===== src/rtl/fpga_arb_pkg.sv =====
// fpga_arb_pkg: shared types for the FIFO write-port arbiter.
package fpga_arb_pkg;
   typedef enum logic {ARB_IDLE, ARB_BURST} arb_state_t;
endpackage


===== src/rtl/rr_priority_picker.sv =====
// rr_priority_picker: find-first-set over req starting at ptr, wrapping N-1 -> 0.
module rr_priority_picker #(
   parameter int N = 4
) (
   input  logic [N-1:0]         req,
   input  logic [$clog2(N)-1:0] ptr,
   output logic                 any,
   output logic [$clog2(N)-1:0] idx
);
   localparam int W = $clog2(N);
   logic [W-1:0] j;
   // Scan from the farthest offset down so the nearest set bit after ptr wins.
   always_comb begin
      any = |req;
      idx = ptr;
      j = '0;
      for (int k = N - 1; k >= 0; k--) begin
         j = W'((int'(ptr) + k) % N);
         if (req[j]) idx = j;
      end
   end
endmodule


===== src/rtl/fifo_write_arbiter.sv =====
// fifo_write_arbiter: round-robin sharing of one FIFO write port among N_REQ
// producers, with grants bounded to MAX_BURST words.
module fifo_write_arbiter
   import fpga_arb_pkg::*;
#(
   parameter int WIDTH     = 32,
   parameter int N_REQ     = 4,
   parameter int MAX_BURST = 4
) (
   input  logic                     clock,
   input  logic                     reset_n,
   input  logic [N_REQ-1:0]         req_valid,
   input  logic [WIDTH-1:0]         req_data [N_REQ],
   output logic [N_REQ-1:0]         req_ready,
   input  logic                     fifo_full,
   output logic                     fifo_we,
   output logic [WIDTH-1:0]         fifo_data,
   output logic [$clog2(N_REQ)-1:0] grant_id,
   output logic                     busy
);
   localparam int W  = $clog2(N_REQ);
   localparam int CW = $clog2(MAX_BURST + 1);
   arb_state_t    state;
   logic [W-1:0]  rr_ptr, win, nxt_ptr;
   logic [CW-1:0] burst_cnt;
   logic          any, vld_g, xfer, last;
   rr_priority_picker #(.N(N_REQ)) u_pick (
      .req (req_valid),
      .ptr (rr_ptr),
      .any (any),
      .idx (win)
   );
   assign busy      = state == ARB_BURST;
   assign vld_g     = req_valid[grant_id];
   assign xfer      = busy && vld_g && !fifo_full;
   assign last      = xfer && burst_cnt == CW'(MAX_BURST - 1);
   assign nxt_ptr   = (grant_id == W'(N_REQ - 1)) ? '0 : grant_id + 1'b1;
   assign req_ready = (busy && !fifo_full) ? N_REQ'(1) << grant_id : '0;
   assign fifo_we   = xfer;
   assign fifo_data = busy ? req_data[grant_id] : '0;
   // A full FIFO freezes the burst: no count, no exit, grant kept.
   always_ff @(posedge clock or negedge reset_n) begin
      if (!reset_n) begin
         state     <= ARB_IDLE;
         rr_ptr    <= '0;
         grant_id  <= '0;
         burst_cnt <= '0;
      end else if (state == ARB_IDLE) begin
         if (any) begin
            grant_id  <= win;
            burst_cnt <= '0;
            state     <= ARB_BURST;
         end
      end else if (last || !vld_g) begin
         state  <= ARB_IDLE;
         rr_ptr <= nxt_ptr;
      end else if (xfer) begin
         burst_cnt <= burst_cnt + 1'b1;
      end
   end
endmodule

===== config.mk =====
export PLATFORM = asap7
export DESIGN_NAME = fifo_write_arbiter
export DESIGN_NICKNAME = d
export VERILOG_FILES = /design/src/rtl/fpga_arb_pkg.sv /design/src/rtl/rr_priority_picker.sv /design/src/rtl/fifo_write_arbiter.sv
export SDC_FILE = /design/constraint.sdc
export NUM_CORES = 1
export LEC_CHECK = 0
export ABC_AREA = 0
export BUFFER_PORTS_ARGS = -buffer_cell BUFx2_ASAP7_75t_R
export CAP_MARGIN = 20
export CELL_PAD_IN_SITES_DETAIL_PLACEMENT = 1
export CELL_PAD_IN_SITES_GLOBAL_PLACEMENT = 1
export CORE_MARGIN = 1
export CORE_UTILIZATION = 31
export CORNER = TC
export DETAILED_ROUTE_END_ITERATION = 6
export PLACE_DENSITY = 0.95
export SKIP_CTS_REPAIR_TIMING = 1
export SLEW_MARGIN = 40
export SYNTH_ARGS = -nofsm -noshare
export SYNTH_HDL_FRONTEND = slang
export SYNTH_HIERARCHICAL = 1
export SYNTH_MINIMUM_KEEP_SIZE = 0
export SYNTH_SLANG_ARGS = --single-unit
export TNS_END_PERCENT = 50

===== constraint.sdc =====
# times in ps, capacitances in fF
create_clock -name clock -period 390 [get_ports clock]
set_input_delay 39 -clock clock [delete_from_list [all_inputs] [get_ports clock]]
set_output_delay 39 -clock clock [all_outputs]
set_load 1 [all_outputs]

; Yosys cells after proc, flatten, opt, wreduce, memory -nomap -nowiden
; Cells that the tools add are included.
; W data, S select, Z words.
[totals]
elab_cells = 61
out_inout_bits = 40
register_bits = 8
in_bits = 135
[op_classes]
addsub = 5
n_eq_ne = 4
reduce_logical = 12
n_shift = 1
bitwise = 2
n_lt_le_gt_ge = 6
muxes = 27
[ops]
columns = cell, count
row1 = $mux W32, 3
row2 = $bmux W32 S2, 1
row3 = $lt A2 B3 Y1 const B, 5
row4 = $mux W3, 4
row5 = $bmux W1 S2, 5
row6 = $mux W2, 5
row7 = $mux W1, 8
row8 = $add A2 B1 Y2 const B, 2
row9 = $add A2 B2 Y2 const B, 2
row10 = $logic_and A1 B1 Y1, 4
row11 = $mux W4, 1
row12 = $reduce_and A2 Y1, 2
row13 = $reduce_or A4 Y1, 1
row14 = $shl A1 B2 Y4 const A, 1
row15 = $add A3 B1 Y3 const B, 1
row16 = $eq A3 B2 Y1 const B, 1
row17 = $ge A3 B3 Y1 const B, 1
row18 = $not A2 Y3, 1
row19 = $reduce_and A3 Y1, 1
row20 = $eq A2 B2 Y1 const B, 1
row21 = $logic_not A1 Y1, 2
row22 = $ne A2 B1 Y1 const B, 1
row23 = $ne A2 B2 Y1 const B, 1
row24 = $reduce_bool A2 Y1, 1
row25 = other kinds (2), 2

; Longest topological paths before layout
; Gate-level depths: netlist of the first run.
[depth]
depth_word = 8
depth_mapped = 6
ltp_nobuf = 6

; Modules after synthesis
; The synthesis of the first run kept the hierarchy.
[by_module_without_submodules]
columns = module, n_inst, seq_area_each_um2, cells_each, area_each_um2
row1 = fifo_write_arbiter, 1, 3.033, 275, 27.265
row2 = rr_priority_picker, 1, 0.000, 15, 1.516

; Worst setup path before layout of the first run
; No wires, ideal clock.
[synth_path]
kind = reg-to-output
startpoint = register grant_id[0]
endpoint = output fifo_data[10]
path_buffers = 3
stages_incl_launch_ff = 7
path_slack_ps = 142.1
arrival_time_ps = 208.9
path_cell_list = DFFASRHQNx1 -> BUFx6f -> BUFx4f -> BUFx3 -> AND2x2 -> AO21x1 -> OA211x2
[synth_via]
elab_chain_len = 5
[synth_lines]
columns = item, line_no
row1 = start: declaration, fifo_write_arbiter.sv:18  ; output logic [$clog2(N_REQ)-1:0] grant_id,
row2 = start signal: assignment, fifo_write_arbiter.sv:50  ; grant_id <= win;
row3 = $not A2 Y3 (not written as such), fifo_write_arbiter.sv:40  ; assign fifo_data = busy ? req_data[grant_id] : '0;
row4 = $bmux W32 S2, fifo_write_arbiter.sv:40
row5 = $mux W32 (not written as such) (2 in series), fifo_write_arbiter.sv:40
row6 = $mux W32, fifo_write_arbiter.sv:40
row7 = end: declaration, fifo_write_arbiter.sv:17  ; output logic [WIDTH-1:0] fifo_data,
; No other way between the ends. The select of a mux whose other input is x is not followed.

; Worst setup path in the final report of the first run
[layout_path]
startpoint = register grant_id[0]
endpoint = output fifo_data[8]
; The elaborated chain is that of the path after synthesis.

==> impl_metrics.json, run 1 <==
{
  "dp_hpwl_um": 881,
  "final_cell_count_no_fill": 529,
  "rr_endpoint": "burst_cnt[1]",
  "fillers": 764,
  "crit_family": "buffers and inverters",
  "syn_area_um2": 28.8,
  "yosysWarnings": 33,
  "cp.arrival_ps": 316,
  "die_height_um": 11.6,
  "worst_r2r_path_depth": 6,
  "finalSetupViolations": 0,
  "crit-reg2reg-launch": "grant_id[0]",
  "dr.pass1.iters": 4,
  "diodes": 0,
  "placed_cells": 525,
  "vias_per_cell": 6.38,
  "ys_ff_latch": 8,
  "drc_errors": 0,
  "finalSetupTns_ps": 0,
  "gp_congestion": 0.539,
  "drv_slew": 0,
  "overflow": 0,
  "cts_tree": "built",
  "final_cell_mix": "178 x BUFx2, 73 x AO21x1, 67 x AND2x2, 34 x OA211x2, 33 x OR2x2",
  "end_kind": "output port",
  "setup_ws_ps": 34.6,
  "rrSetupSlack_ps": 134,
  "start_kind": "flip-flop",
  "insertion_delay_ps": 38,
  "die_area_um2": 135,
  "core-area_um2": 90.3,
  "critical_path_depth": 7,
  "tightest_slew_ps": 106,
  "startpoint": "grant_id[0]",
  "grt_max_degree": 48,
  "routed_wl_mm": 1.05,
  "wire_per_inst_um": 1.99,
  "crit_type": "reg -> out",
  "run_status": "finished, final reports clean",
  "syn-instance-count": 290,
  "crit_path_top_delay_cell": "DFFASRHQNx1",
  "gr-usage-all-layers_pct": 9.27,
  "regArea_um2": 3.03,
  "synth_area_leaders": "AO21x1 22%, AND2x2 20%, OA211x2 14%, DFFASRHQNx1 11%, OR2x2 10%",
  "cap_violations": 0,
  "maxSlewHeadroom_pct": 67.0,
  "required_ps": 351,
  "drt_iter0_markers": 35,
  "yosysUniqueCellTypes": 30,
  "initial_core_util_pct": 31.9,
  "core.rowCount": 35,
  "cts_buffer_depth": 2,
  "power_w": 0.000652,
  "p_per_area_nw_per_um2": 15200,
  "max_stage_delay_ps": 65,
  "path_buf_inv": 4,
  "die_x_um": 11.6,
  "ir_worst_vdd_mv": 3.50,
  "ios": 175,
  "fmax_mhz": 2810,
  "cts.sinks": 8,
  "finalInstanceArea_um2": 42.9,
  "cts_buffers": 3,
  "clock_skew_ps": 2.13,
  "synth_top_area_share_pct": 22.2,
  "place_ws_ps": 89.9,
  "power_leakage_nw": 35.4,
  "ant_nets": 0,
  "synth_top_cell_by_area": "AO21x1",
  "grt_setup_unrepaired": "no",
  "worstHoldPathType": "in -> async",
  "period_minus_slack_ps": 355,
  "grt_pass1_wl_mm": 1.64,
  "area.growth.synth_to_final_pct": 49.1,
  "multi_input_area_um2": 22.9,
  "hold_violations": 0,
  "numPortBuffers": 174,
  "path_clk_slew_ps": 16,
  "post-route-period-util_pct": 91.1,
  "cts_max_level": 1,
  "syn_area_per_cell_um2": 0.0992,
  "ys_seq_area_share_pct": 10.5,
  "routed-via-count": 3375,
  "final_common_cell": "BUFx2",
  "drive_above_1_share_pct": 72.1,
  "grt_pass1_vias": 3508,
  "ctsRootBufferMaster": "BUFx2",
  "placed_cell_area_um2": 42.6,
  "fin_nets": 596,
  "crit_path_max_fanout": 47,
  "crit_chain": "BUFx3 > INVx2 > BUFx6f > AO21x1 > OR2x2 > OA211x2 > BUFx2"
}
-- sequential cells by signal, summed over array words and instances (netlist names) --
name,flops
busy,1
grant_id,2
burst_cnt,3
rr_ptr,2
-- per-stage QoR --
step | hold WS, ps | utilization (%)
after floorplan | 17.8 | -
after global placement | 38.9 | 47.2
after detailed placement | 40.2 | 47.2
after CTS | -3.35 | 47.4
after global routing | 11.2 | 47.5
final | 12.6 | 47.5
-- power by group --
group / internal [W] / switching (W) / leakage, nW
logic: 0.000335 / 0.000253 / 33.8
registers: 0.0000382 / 0.00000968 / 1.36
clock network: 0.00000786 / 0.00000808 / 0.205
-- worst register-to-register path, stage by stage, from the launching register on --
cell and delay [ps]:
DFFASRHQNx1 66, BUFx3 42, NAND2x1 23, OA211x2 35, OA31x2 36, AO21x1 18, AO21x1 18
-- how the worst max path moves through the flow --
stage | to | slack [ps]
final | fifo_data[8] | 35
after global routing | fifo_data[5] | 24
after detailed placement | fifo_data[28] | 90
after floorplan | fifo_data[10] | 142
after global placement | fifo_data[0] | 94
after CTS | fifo_data[28] | 46
-- synth_stat cells, drive strengths merged --
cell and count:
AND2 67, NOR2 4, AO21 73, OR2 33, AND4 1, NAND2 4
AOI211 2, XOR2 1, OA222 1, AO32 1, BUF 26, AOI21 3
AND3 6, OA31 1, TIEHI 1, OA21 1, OA22 1, OR3 3
OA211 34, INV 15, DFFASRHQN 8, OR4 2, AOI22 2
-- per-layer routing --
metal | vias up | track usage (%) | wire length, µm
M1 | 1337 | - | -
M2 | 1687 | 19.0 | 364
M3 | 245 | 18.9 | 479
M4 | 104 | 2.36 | 108
M5 | 2 | 4.90 | 100
M6 | 0 | 0 | 0
M7 | - | 0 | 0
-- layout make-up --
type	instances	area share, %
tap	70	4.76
inverter	15	1.63
sequential	8	7.07
multi-input combinational	240	53.3
tie	8	0.815
timing repair buffer	185	31.9
clock buffer	3	0.510
-- logic make-up (layout without fill, tap and decap cells) --
kind of cell | after synthesis | after routing | synth area share [%]
other | 1 | 8 | 0.152
DFF | 8 | 8 | 10.5
and+or+nand+nor | 120 | 120 | 36.9
buffers and inverters | 41 | 203 | 9.83
AOI/OAI and AO/OA | 119 | 119 | 42.0
xor gates and xnor gates | 1 | 1 | 0.557
(Power assumes the default switching activity.)
==> inputs of run 2 (changes only) <==
--- a/config.mk
+++ b/config.mk
@@ -5,7 +5,7 @@
 export SDC_FILE = /design/constraint.sdc
 export NUM_CORES = 1
 export LEC_CHECK = 0
-export ABC_AREA = 0
+export ABC_AREA = 1
 export BUFFER_PORTS_ARGS = -buffer_cell BUFx2_ASAP7_75t_R
 export CAP_MARGIN = 20
 export CELL_PAD_IN_SITES_DETAIL_PLACEMENT = 1
==> impl_metrics.json, run 2 <==
{
  "top_regs": "burst_cnt x3, grant_id x2, rr_ptr x2",
  "syn-instance-count": 233,
  "drc_errors": 0,
  "path_clk_slew_ps": 16,
  "start_kind": "flip-flop",
  "grt_setup_unrepaired": "no",
  "ctsRootBufferMaster": "BUFx2",
  "path_buf_inv": 3,
  "cts_tree": "built",
  "initial_core_util_pct": 31.7,
  "synth_top_area_share_pct": 31.1,
  "grt_pass1_wl_mm": 1.59,
  "end_kind": "output port",
  "worstHoldPathType": "in -> async",
  "yosysUniqueCellTypes": 27,
  "finalSetupTns_ps": 0,
  "grt_pass1_vias": 3076,
  "final_cell_mix": "178 x BUFx2, 64 x AO22x1, 34 x OA21x2, 21 x NOR2x1, 16 x INVx1",
  "cp.arrival_ps": 312,
  "ir_worst_vdd_mv": 2.70,
  "crit_chain": "INVx6 > NOR2x1 > BUFx3 > AO22x1 > OA21x2 > BUFx2",
  "critical_path_depth": 6,
  "crit-reg2reg-launch": "rr_ptr[0]",
  "gr-usage-all-layers_pct": 9.78,
  "diodes": 0,
  "finalSetupViolations": 0,
  "crit_type": "reg -> out",
  "ys_seq_area_share_pct": 11.2,
  "routed_wl_mm": 1.08,
  "area.growth.synth_to_final_pct": 51.8,
  "largest_register": "burst_cnt",
  "die_height_um": 11.3,
  "power_w": 0.000606,
  "max_stage_delay_ps": 95,
  "post-route-util_pct": 48.0,
  "async_reset_ff_share_pct": 100,
  "yosysMostFrequentCell": "AO22x1",
  "p_per_area_nw_per_um2": 14800,
  "hold_violations": 0,
  "required_ps": 351,
  "dp_hpwl_um": 916,
  "ys_ff_latch": 8,
  "core-area_um2": 85.3,
  "cap_violations": 0,
  "crit_path_max_fanout": 32,
  "insertion_delay_ps": 38,
  "synth_area_leaders": "AO22x1 31%, OA21x2 13%, DFFASRHQNx1 11%, NOR2x1 6.8%, OAI21x1 4.8%",
  "fillers": 660,
  "gp_congestion": 0.556,
  "final_common_cell": "BUFx2",
  "drv_slew": 0,
  "clock_skew_ps": 1.85,
  "largest_reg_flops": 3,
  "die_x_um": 11.3,
  "drive_above_1_share_pct": 57.8,
  "die_area_um2": 128,
  "ios": 175,
  "syn_area_per_cell_um2": 0.116,
  "multi_input_area_um2": 20.8,
  "post-route-period-util_pct": 90.1,
  "run_status": "finished, final reports clean",
  "routed-via-count": 3119,
  "regArea_um2": 3.03,
  "ys_top_cells_by_count": "64 x AO22x1, 34 x OA21x2, 21 x NOR2x1, 17 x BUFx2, 16 x INVx1",
  "maxSlewHeadroom_pct": 62.3,
  "wire_per_inst_um": 2.27,
  "grt_max_degree": 43,
  "synth_top_cell_by_area": "AO22x1",
  "startpoint": "grant_id[1]",
  "drt_iter0_markers": 50,
  "ys.flop_type": "DFFASRHQNx1",
  "power_leakage_nw": 31.0,
  "yosysWarnings": 33,
  "numPortBuffers": 174,
  "overflow": 0,
  "cts_buffers": 3,
  "fin_nets": 542,
  "cts_buffer_depth": 2,
  "crit_family": "flip-flops",
  "dr.pass1.iters": 2,
  "core.rowCount": 34,
  "crit_path_top_delay_cell": "DFFASRHQNx1",
  "tightest_slew_ps": 121,
  "vias_per_cell": 6.59,
  "cts.sinks": 8,
  "period_minus_slack_ps": 351,
  "fmax_mhz": 2850,
  "worst_r2r_path_depth": 10,
  "cts_max_level": 1,
  "syn_area_um2": 27.0,
  "ant_nets": 0
}
-- run 2: area by class of cell --
| cell class | count | share of cell area (%) |
|---|---|---|
| clock buffer | 3 | 0.534 |
| inverter | 21 | 2.99 |
| multi-input combinational | 183 | 50.7 |
| sequential | 8 | 7.40 |
| tap | 68 | 4.84 |
| tie | 8 | 0.854 |
| timing repair buffer | 182 | 32.6 |
-- run 2: report_power, final --
part           switching (W)  internal, W
combinational       0.000272     0.000261
sequential         0.0000185    0.0000391
clock             0.00000846   0.00000787
total               0.000299     0.000307
-- run 2: cell families (layout without fill, tap and decap cells) --
logic type | after synthesis | in the layout | synth area share [%]
AO/OA/AOI/OAI | 124 | 124 | 54.6
AND/OR/NAND/NOR | 57 | 57 | 21.1
buffers and inverters | 41 | 206 | 11.6
flip-flops | 8 | 8 | 11.2
XOR/XNOR | 2 | 2 | 1.30
other | 1 | 8 | 0.162
-- run 2: layer usage --
metal / routed length [µm] / track usage [%] / share of wire (%)
M7: 0 / 0 / 0
M5: 79 / 4.20 / 7.3
M6: 0 / 0 / 0
M4: 175 / 3.60 / 16
M2: 343 / 20.4 / 32
M3: 476 / 19.5 / 44
-- run 2: metrics by stage --
step           cells  worst slack (ps)  cell area [µm²]  hold WS (ps)
2_1_floorplan    240               124             27.3          17.8
5_1_grt          473              26.3             41.0          10.4
6_report         473              38.5             41.0          12.9
3_3_place_gp     469              85.6             40.7          39.0
4_1_cts          472              41.1             40.9         -3.26
3_5_place_dp     469              81.3             40.7          39.5
-- run 2: path summary, 6_finish.rpt --
| path | slack (ps) | endpoint |
|---|---|---|
| setup / recovery | 39 | fifo_data[14] |
| hold / removal | 13 | burst_cnt[1] |
| setup reg to reg | 82 | grant_id[0] |
| hold reg to reg | 69 | rr_ptr[0] |
| max in group asynchronous | 364 | grant_id[1] |
| min in group clock | 56 | rr_ptr[1] |
-- run 2: worst reg2reg max path, stage by stage (launching register included) --
cell	delay, ps
DFFASRHQNx1	61
INVx1	53
INVx2	27
NAND2x2	18
NAND2x1	15
NAND2x1	19
NAND2x1	16
AOI21x1	18
XOR2x1	23
AND3x1	26
AO21x1	16
==> inputs of run 3 (changes only) <==
--- a/config.mk
+++ b/config.mk
@@ -6,12 +6,12 @@
 export NUM_CORES = 1
 export LEC_CHECK = 0
 export ABC_AREA = 1
-export BUFFER_PORTS_ARGS = -buffer_cell BUFx2_ASAP7_75t_R
+export BUFFER_PORTS_ARGS = -buffer_cell BUFx4_ASAP7_75t_R
 export CAP_MARGIN = 20
 export CELL_PAD_IN_SITES_DETAIL_PLACEMENT = 1
 export CELL_PAD_IN_SITES_GLOBAL_PLACEMENT = 1
 export CORE_MARGIN = 1
-export CORE_UTILIZATION = 31
+export CORE_UTILIZATION = 30
 export CORNER = TC
 export DETAILED_ROUTE_END_ITERATION = 6
 export PLACE_DENSITY = 0.95
==> impl_metrics.json, run 3 (same netlist as run 2, synthesis figures left out) <==
{
  "path_buf_inv": 2,
  "cts_buffers": 3,
  "p_per_area_nw_per_um2": 14400,
  "fin_nets": 541,
  "worstHoldPathType": "in -> async",
  "ir_worst_vdd_mv": 2.98,
  "die_x_um": 11.5,
  "tightest_slew_ps": 119,
  "maxSlewHeadroom_pct": 62.9,
  "path_clk_slew_ps": 16,
  "drv_slew": 0,
  "gr-usage-all-layers_pct": 10.0,
  "dr.pass1.iters": 3,
  "grt_pass1_wl_mm": 1.69,
  "switching_share_pct": 45.2,
  "wire_per_inst_um": 2.41,
  "hold_violations": 0,
  "combPwrFrac_pct": 89.1,
  "routed-via-count": 3130,
  "drc_errors": 0,
  "start_kind": "flip-flop",
  "max_stage_delay_ps": 108,
  "wl_m3_um": 494,
  "fmax_mhz": 2630,
  "ctsRootBufferMaster": "BUFx2",
  "cts_buffer_depth": 2,
  "required_ps": 351,
  "core.rowCount": 34,
  "wirelength_m2_um": 407,
  "period_minus_slack_ps": 381,
  "grt_setup_unrepaired": "yes",
  "placed_cells": 468,
  "cts_max_level": 1,
  "highest_layer": "M5",
  "cap_violations": 0,
  "top_regs": "burst_cnt x3, grant_id x2, rr_ptr x2",
  "pwr-share-seq_pct": 8.5,
  "final_common_cell": "BUFx4",
  "largest_reg_flops": 3,
  "vias_per_cell": 6.63,
  "overflow": 0,
  "clock_skew_ps": 1.73,
  "post-route-util_pct": 53.2,
  "final_cell_mix": "174 x BUFx4, 64 x AO22x1, 34 x OA21x2, 21 x NOR2x1, 16 x INVx1",
  "insertion_delay_ps": 38,
  "final_cell_count_no_fill": 472,
  "grt_pass1_vias": 3040,
  "crit_type": "reg -> out",
  "crit_path_top_delay_cell": "DFFASRHQNx1",
  "power_switching_w": 0.000301,
  "p_clk_share_pct": 2.4,
  "finalSetupViolations": 0,
  "crit_path_max_fanout": 26,
  "area.growth.synth_to_final_pct": 70.9,
  "timing.hold.ws_ps": 13.5,
  "drive_above_1_share_pct": 57.7,
  "diodes": 0,
  "routed_wl_mm": 1.14,
  "post-route-period-util_pct": 97.6,
  "run_status": "finished, final reports clean",
  "die_height_um": 11.5,
  "power_leakage_nw": 40.7,
  "gp_congestion": 0.575,
  "grt_max_degree": 34,
  "ant_nets": 0,
  "crit_family": "flip-flops",
  "cts.sinks": 8,
  "largest_register": "burst_cnt",
  "drt_iter0_markers": 12,
  "end_kind": "output port",
  "wl_m4_um": 153,
  "cp.arrival_ps": 342,
  "core-area_um2": 86.8,
  "cts_tree": "built",
  "crit_chain": "NOR2x1 > BUFx6f > AO22x1 > OA21x2 > BUFx4",
  "die_area_um2": 132,
  "numPortBuffers": 174,
  "power.internal_w": 0.000365,
  "ios": 175,
  "initial_core_util_pct": 31.1,
  "dp_hpwl_um": 967
}
[run 3: power groups by stage]
stage               Sequential, W  Combinational (W)   Clock, W
floorplan               0.0000457           0.000433          0
global placement        0.0000562           0.000587          0
detailed placement      0.0000569           0.000595          0
CTS                     0.0000564           0.000597  0.0000162
global route            0.0000572           0.000621  0.0000175
finish                  0.0000563           0.000593  0.0000162
[run 3: worst reg2reg max path, stage delays in order (launching register included)]
cell	delay, ps
DFFASRHQNx1	60
INVx1	53
INVx2	27
NAND2x2	18
NAND2x1	15
NAND2x1	19
NAND2x1	16
OA21x2	27
AOI21x1	13
AND3x1	27
AO21x1	18
[run 3: layout make-up]
cell class | count | area (µm²)
tap | 68 | 1.98
multi-input combinational | 183 | 20.8
inverter | 21 | 1.22
timing repair buffer | 181 | 18.5
fill | 670 | 40.6
clock buffer | 3 | 0.219
sequential | 8 | 3.03
tie | 8 | 0.350
[run 3: routing by layer]
metal,vias up,global-route usage (%)
M1,1190,-
M2,1592,22.2
M3,258,18.5
M4,90,4.21
M5,0,4.20
M6,0,0
M7,-,0
[run 3: metrics by stage]
step / setup TNS (ps) / total power (W) / setup slack [ps] / area, µm²
2_1_floorplan: 0 / 0.000479 / 124 / 27.3
4_1_cts: 0 / 0.000669 / 11.9 / 46.0
3_5_place_dp: 0 / 0.000652 / 54.4 / 45.8
5_1_grt: -3.22 / 0.000695 / -1.48 / 46.1
6_report: 0 / 0.000666 / 9.47 / 46.1
3_3_place_gp: 0 / 0.000644 / 56.2 / 45.8
[run 3: path summary, 6_finish.rpt]
kind	from	end	slack, ps	depth (start not counted)
setup / recovery	grant_id[0]	fifo_data[5]	9	5
min in group clock	fifo_full	rr_ptr[0]	61	5
hold / removal	reset_n	rr_ptr[1]	14	2
hold reg to reg	rr_ptr[0]	rr_ptr[0]	70	2
setup reg to reg	rr_ptr[0]	grant_id[1]	79	10
max in group asynchronous	reset_n	burst_cnt[2]	362	2
